`config.mk`:
```
export PLATFORM = asap7
export DESIGN_NAME = regfile_sb
export DESIGN_NICKNAME = d
export VERILOG_FILES = /design/src/rtl/regfile_sb.sv
export SDC_FILE = /design/constraint.sdc
export NUM_CORES = 2
export LEC_CHECK = 0
export BUFFER_PORTS_ARGS = -buffer_cell BUFx2_ASAP7_75t_R
export CAP_MARGIN = 20
export CELL_PAD_IN_SITES_DETAIL_PLACEMENT = 0
export CELL_PAD_IN_SITES_GLOBAL_PLACEMENT = 1
export CORE_MARGIN = 1
export CORE_UTILIZATION = 50
export CORNER = WC
export CTS_BUF_LIST = BUFx2_ASAP7_75t_R BUFx4_ASAP7_75t_R BUFx8_ASAP7_75t_R
export DETAILED_ROUTE_END_ITERATION = 8
export PLACE_DENSITY_LB_ADDON = 0.08
export SKIP_LAST_GASP = 1
export SLEW_MARGIN = 20
export SYNTH_ARGS = -nofsm -noshare
export SYNTH_HDL_FRONTEND = slang
export SYNTH_SLANG_ARGS = --single-unit
```
`constraint.sdc`:
```
# times in ps, capacitances in fF
create_clock -name i_clk -period 500 [get_ports i_clk]
set_input_delay 0 -clock i_clk [delete_from_list [all_inputs] [get_ports i_clk]]
set_output_delay 0 -clock i_clk [all_outputs]
set_load 1 [all_outputs]
```
`src/rtl/regfile_sb.sv`:
```
// Register file with per-register scoreboard busy bits and a sequential bulk-clear engine.
// Optional macro REGFILE_SB_BYPASS_EN forwards same-cycle write data and busy state to the read ports.
module regfile_sb #(
  parameter int XLEN = 32,
  parameter int NREG = 32,
  localparam int AW = $clog2(NREG)
) (
  input  logic            i_clk,
  input  logic            i_rst_n,
  input  logic [AW-1:0]   i_Rnum1,
  input  logic [AW-1:0]   i_Rnum2,
  output logic [XLEN-1:0] o_Rd1,
  output logic [XLEN-1:0] o_Rd2,
  output logic            o_Busy1,
  output logic            o_Busy2,
  input  logic            i_Wen,
  input  logic [AW-1:0]   i_Wnum,
  input  logic [XLEN-1:0] i_Wd,
  input  logic            i_Alloc_en,
  input  logic [AW-1:0]   i_Alloc_num,
  input  logic            i_Clr,
  output logic            o_Clr_busy,
  output logic            o_Rdy
);

  localparam logic [AW-1:0] LAST_IDX = AW'(NREG - 1);
  localparam logic [AW-1:0] ONE_IDX  = AW'(1);

  typedef enum logic {
    S_IDLE  = 1'b0,
    S_CLEAR = 1'b1
  } state_t;

  state_t          state_q;
  state_t          state_d;
  logic [AW-1:0]   cnt_q;
  logic [XLEN-1:0] mem_q [NREG];
  logic [NREG-1:0] busy_q;

  logic rdy;
  logic clr_act;
  logic wr_acc;
  logic alloc_acc;

  // Register 0 is never written or allocated, so it stays at its reset value forever.
  assign wr_acc    = i_Wen      && rdy && (i_Wnum      != '0);
  assign alloc_acc = i_Alloc_en && rdy && (i_Alloc_num != '0);

  always_ff @(posedge i_clk or negedge i_rst_n) begin
    if (!i_rst_n) begin
      state_q <= S_IDLE;
    end else begin
      state_q <= state_d;
    end
  end

  always_comb begin
    state_d = state_q;
    case (state_q)
      S_IDLE:  if (i_Clr) state_d = S_CLEAR;
      S_CLEAR: if (cnt_q == LAST_IDX) state_d = S_IDLE;
      default: state_d = S_IDLE;
    endcase
  end

  always_comb begin
    clr_act = (state_q == S_CLEAR);
    rdy     = !clr_act;
  end

  always_ff @(posedge i_clk or negedge i_rst_n) begin
    if (!i_rst_n) begin
      cnt_q <= '0;
    end else if (state_q == S_IDLE && i_Clr) begin
      cnt_q <= ONE_IDX;
    end else if (clr_act) begin
      cnt_q <= cnt_q + ONE_IDX;
    end
  end

  // Writes and the clear walker are mutually exclusive because writes need rdy.
  always_ff @(posedge i_clk or negedge i_rst_n) begin
    if (!i_rst_n) begin
      for (int i = 0; i < NREG; i++) mem_q[i] <= '0;
    end else begin
      if (wr_acc)  mem_q[i_Wnum] <= i_Wd;
      if (clr_act) mem_q[cnt_q]  <= '0;
    end
  end

  // Alloc is applied after the write clear so the newer producer wins on a collision.
  always_ff @(posedge i_clk or negedge i_rst_n) begin
    if (!i_rst_n) begin
      busy_q <= '0;
    end else begin
      if (wr_acc)    busy_q[i_Wnum]      <= 1'b0;
      if (alloc_acc) busy_q[i_Alloc_num] <= 1'b1;
      if (clr_act)   busy_q[cnt_q]       <= 1'b0;
    end
  end

  always_comb begin
    o_Rd1   = mem_q[i_Rnum1];
    o_Busy1 = busy_q[i_Rnum1];
`ifdef REGFILE_SB_BYPASS_EN
    if (wr_acc && (i_Wnum == i_Rnum1)) begin
      o_Rd1   = i_Wd;
      o_Busy1 = alloc_acc && (i_Alloc_num == i_Rnum1);
    end
`endif
    if (i_Rnum1 == '0) begin
      o_Rd1   = '0;
      o_Busy1 = 1'b0;
    end
  end

  always_comb begin
    o_Rd2   = mem_q[i_Rnum2];
    o_Busy2 = busy_q[i_Rnum2];
`ifdef REGFILE_SB_BYPASS_EN
    if (wr_acc && (i_Wnum == i_Rnum2)) begin
      o_Rd2   = i_Wd;
      o_Busy2 = alloc_acc && (i_Alloc_num == i_Rnum2);
    end
`endif
    if (i_Rnum2 == '0) begin
      o_Rd2   = '0;
      o_Busy2 = 1'b0;
    end
  end

  assign o_Clr_busy = clr_act;
  assign o_Rdy      = rdy;

endmodule

```
## Word level (Yosys, flattened, before mapping)

Index checks and enable logic that the tools add are counted.

- Input bits: 57
- Output and inout bits: 68
- Register bits: 1,062
- Logic and storage cells: 114

- Bitwise gates (word level): 12
- Eq/ne operators: 1
- $add $sub $neg: 1
- Reduce and logical (&&, ||, !) cells: 16
- Muxes and demuxes: 35
- Order comparisons: 14

Operator list:

| cell | count |
|---|---|
| $mux 1024 | 2 |
| $and 1024x1024->1024 | 1 |
| $bwmux 1024 | 1 |
| $not 1024->1024 | 1 |
| $mux 32 | 11 |
| $bmux 32 s5 | 2 |
| $demux 32 s5 | 2 |
| $and 32x32->32 | 2 |
| $not 32->32 | 2 |
| $or 32x32->32 | 1 |
| $lt 5x6->1 const B | 5 |
| $ge 6x6->1 const B | 4 |
| $not 5->6 | 4 |
| $demux 1 s5 | 3 |
| $ge 5x1->1 const B | 3 |
| $lt 6x1->1 const B | 2 |
| $bmux 1 s5 | 2 |
| $logic_and 1x1->1 | 10 |
| $logic_not 5->1 | 2 |
| $mux 5 | 2 |
| $reduce_bool 5->1 | 2 |
| $mux 1 | 9 |
| $add 5x1->5 const B | 1 |
| $eq 5x5->1 const B | 1 |
| other kinds (4) | 4 |

## Longest topological paths before layout

- Depth in word-level cells: 11
- Mapped depth: 10
- Gate-level depth less buffers: 5

## Worst setup path before layout

Ideal clock, no wire load.

- Path kind: reg-to-reg
- Start point: reg state_q (netlist: o_Clr_busy)
- End point: reg mem_q[803] (netlist bit)
- Stages on the path, launching flop included: 10
- Clock period less this slack: 472.5 ps
- Data arrival time: 439.5 ps
- Path slack: 27.5 ps
- Library setup time: 33.0 ps
- Cell sequence: DFFASRHQNx1 BUFx6f NAND2x1 OR4x1 OR3x1 BUFx3 BUFx4f NAND2x1 OA211x2 BUFx3

- Word-level cells in the longest chain between the ends: 6

Ends and longest elaborated chain:

| element | line | text |
|---|---|---|
| start: declaration | 34 | `state_t state_q;` |
| start signal: assignment | 53 | `state_q <= state_d;` |
| $logic_not 1->1 | 68 | `rdy = !clr_act;` |
| $logic_and 1x1->1 (2 in a row) | 46 | `assign wr_acc = i_Wen && rdy && (i_Wnum != '0);` |
| $mux 1024 | 86 | `if (wr_acc) mem_q[i_Wnum] <= i_Wd;` |
| $and 1024x1024->1024 (no line) | - |  |
| $mux 1024 * | 87 | `if (clr_act) mem_q[cnt_q] <= '0;` |
| end signal: indexed assignment | 86 |  |
| end: declaration | 37 | `logic [XLEN-1:0] mem_q [NREG];` |

Mark *: on every way between the ends. The rest lies on a longest branch, timed or not.
A chain may end at the register's enable or synchronous reset.

## Worst setup path after layout

- Start point: reg mem_q[658] (netlist bit)
- End point: out o_Rd2[18]

- Word-level cells in the longest chain between the ends: 4

Ends and longest elaborated chain:

| element | line | text |
|---|---|---|
| $bmux 32 s5 | 118 | `o_Rd2 = mem_q[i_Rnum2];` |
| $mux 32 (not written as such) (2 in a row) | 118 |  |
| $mux 32 | 126 | `if (i_Rnum2 == '0) begin` |
| end: declaration | 13 | `output logic [XLEN-1:0] o_Rd2,` |

Every way passes these cells. The select of a mux whose other input is x is not followed.

==> flow_summary.yaml <==
sta:
  slew_viol_final: 0
  fmax_mhz: 1780
  finalHoldViolCount: 0
  finalCritPeriodShare: 1.12
  rsz0062_at_grt: "true"
  fin_ws_ps: -61.1
  relSlewSlack: 0.183
  worst_pin_slew_ps: 261
  fin_skew_ps: 13.3
  setup_violations: 94
  finalCriticalPeriod_ps: 561
floorplan:
  core_area_um2: 2170
  io-pin-count: 125
  die_x_um: 48.8
  rows: 172
  die_y_um: 48.8
  dieArea_um2: 2380
  start_util: 0.504
synth:
  yosys_warnings: 1
  ys.flop_type: "DFFASRHQNx1"
  synth_area_per_cell_um2: 0.127
  syn_inst: 8589
  synth_seq_cells: 1062
  yosysSeqAreaShare: 0.368
  synth_cell_type_count: 39
  synth_area_um2: 1090
  async_flop_share: 1.00
detailed_routing:
  drt-wirelength-per-cell_um: 4.15
  ant_nets: 0
  num_vias: 89500
  wirelength_um: 39200
  vias_per_cell: 9.48
  wl_m2_um: 12500
  drt_iter0_markers: 2823
  m4_length_um: 6430
  firstDrtPassIters: 6
  drc: 0
  m3WireLength_um: 18800
setup_path:
  crit_type: "flop to output pin"
  critPathRequiredTime_ps: 500
  arrival_ps: 561
  cp-start-kind: "flop"
  cp-end-kind: "output pin"
  worst-path-max-fanout: 3
global_route:
  m4_usage: 0.0740
  grt_pass1_vias: 72100
  grt-ovfl-total: 0
  grt_use_total: 0.190
  top_usage_layer: "M2"
  grt_pass1_wl_um: 52700
  grt_max_degree: 76
  m3_usage: 0.382
  use_m2: 0.430
clocking:
  clockBufferDepth: 3
  cts-root-buf: "BUFx8"
  cts_inserted_buffers: 145
  clkLatencyLatePin_ps: 163
  cts_tree: "done"
  cts_max_level: 4
  cts_sinks: 1062
  clkTransAtPathRegs_ps: 24
layout:
  final_layout_size_suffix_gt1_frac: 0.402
  area_delta_synth_final_pct: 3.94
  antenna_cells: 0
  utilization: 0.524
  nNetsFinal: 8974
  design_area_um2: 1140
job:
  maxCapViolCount: 0
run_status:
  violations: "negative setup slack"
  status: "finished, violations left"
power:
  p_leak_uw: 13.1
  powerDensity_nw_per_um2: 4860
  peakVddDrop_uv: 2620
placed_design:
  place_hpwl_um: 25400
  placement.io_buffers: 124
  gp_congestion: 0.621
  dpl_cell_area_um2: 1070
min_path:
  hp-class: "input pin to flop"
==> sequential cells by signal, summed over array words and instances, names as in the netlist <==
signal	flops
mem_q	1024
o_Clr_busy	1
cnt_q	5
busy_q	32
==> stage by stage <==
step	worst slack, ps	setup TNS (ps)	cells	power (uW)	hold slack, ps
floorplan	27.5	0	9650	3460	-28.2
global placement	-3.49	-5.40	8788	3550	20.2
detailed placement	0.421	0	8788	3560	20.7
CTS	-77.4	-3597	9367	5460	0.172
global route	-82.0	-4089	9442	5670	2.60
finish	-61.1	-2477	9442	5530	14.6
==> critical path, cell delays in order (launching register included) <==
cell,delay (ps)
DFFASRHQNx1,109
NAND2x1,21
OA211x2,56
OA21x2,39
OA22x2,50
AO32x1,73
BUFx3,46
==> power breakdown <==
group / leakage, uW / internal (uW) / switching, uW
sequential: 1.93 / 1620 / 232
clock: 0.680 / 1070 / 778
combinational: 10.5 / 880 / 934
total: 13.1 / 3570 / 1940
==> cells by family after synthesis <==
| family | after synthesis | share of synthesized area |
|---|---|---|
| flip-flops | 1062 | 0.368 |
| AO/OA/AOI/OAI | 2846 | 0.294 |
| AND/OR/NAND/NOR | 2220 | 0.180 |
| other | 1 | 0.0000400 |
| buffers and inverters | 2460 | 0.157 |
==> cell type report <==
class,count,area [um2]
inverter,542,24.1
fill,11900,1030
clock inverter,18,1.15
sequential,1062,403
clock buffer,223,36.0
tap,431,12.6
timing repair buffer,1038,95.0
tie,1062,46.5
multi-input combinational,5066,519
==> synth_stat cells, types with 52 or more instances <==
library cell | number | area (um2)
OA211x2 | 1747 | 204
NAND2x1 | 1526 | 133
BUFx2 | 1515 | 110
DFFASRHQNx1 | 1062 | 403
INVx1 | 535 | 23.4
AO21x1 | 478 | 41.8
BUFx3 | 348 | 30.4
OA21x2 | 287 | 29.3
NOR2x1 | 190 | 16.6
OR3x1 | 145 | 12.7
OR4x1 | 120 | 12.2
OR2x2 | 99 | 8.66
AND2x2 | 98 | 8.57
AO221x1 | 93 | 13.6
OAI21x1 | 52 | 6.07
==> cells in the final DEF (no fill, tap or decap), drive strengths merged, types with 3 or more instances in the layout <==
| cell | n |
|---|---|
| AND4 | 3 |
| AND2 | 101 |
| NAND2 | 1532 |
| AOI211 | 46 |
| OA21 | 287 |
| OAI22 | 3 |
| OAI21 | 52 |
| OA211 | 1747 |
| NOR2 | 193 |
| OR4 | 120 |
| AND3 | 19 |
| BUF | 1261 |
| AOI21 | 13 |
| AO33 | 12 |
| OR5 | 4 |
| INV | 560 |
| OR3 | 146 |
| AO21 | 478 |
| AO221 | 93 |
| DFFASRHQN | 1062 |
| TIEHI | 1062 |
| AO32 | 49 |
| OA22 | 46 |
| OR2 | 99 |
| AO222 | 20 |
==> layer usage <==
metal	vias up	part of all wire
M3	8964	0.48
M1	28500	-
M7	-	0
M4	830	0.16
M5	15	0.040
M6	0	0.00036
M2	51200	0.32
==> worst paths after layout <==
check | from | end | slack, ps | cells after the start
max | mem_q[658]$_DFF_PN0_ | o_Rd2[18] | -61 | 6
min in group asynchronous | i_rst_n | mem_q[109]$_DFF_PN0_ | 15 | 7
max reg2reg | o_Clr_busy$_DFF_PN0_ | mem_q[174]$_DFF_PN0_ | -11 | 8
max in group asynchronous | i_rst_n | mem_q[467]$_DFF_PN0_ | 215 | 9
min | i_Wd[4] | mem_q[676]$_DFF_PN0_ | 15 | 6
min reg2reg | mem_q[1005]$_DFF_PN0_ | mem_q[1005]$_DFF_PN0_ | 87 | 1
==> repair_timing <==
action                     in CTS  in global routing
setup buffers                 160                 68
hold buffers                  178                  1
pin swaps                     103                 50
setup endpoints to repair      68                 96
hold endpoints to repair     1947                  7
gates cloned                    0                  2
No activity file was read; power rests on OpenSTA's default activity.
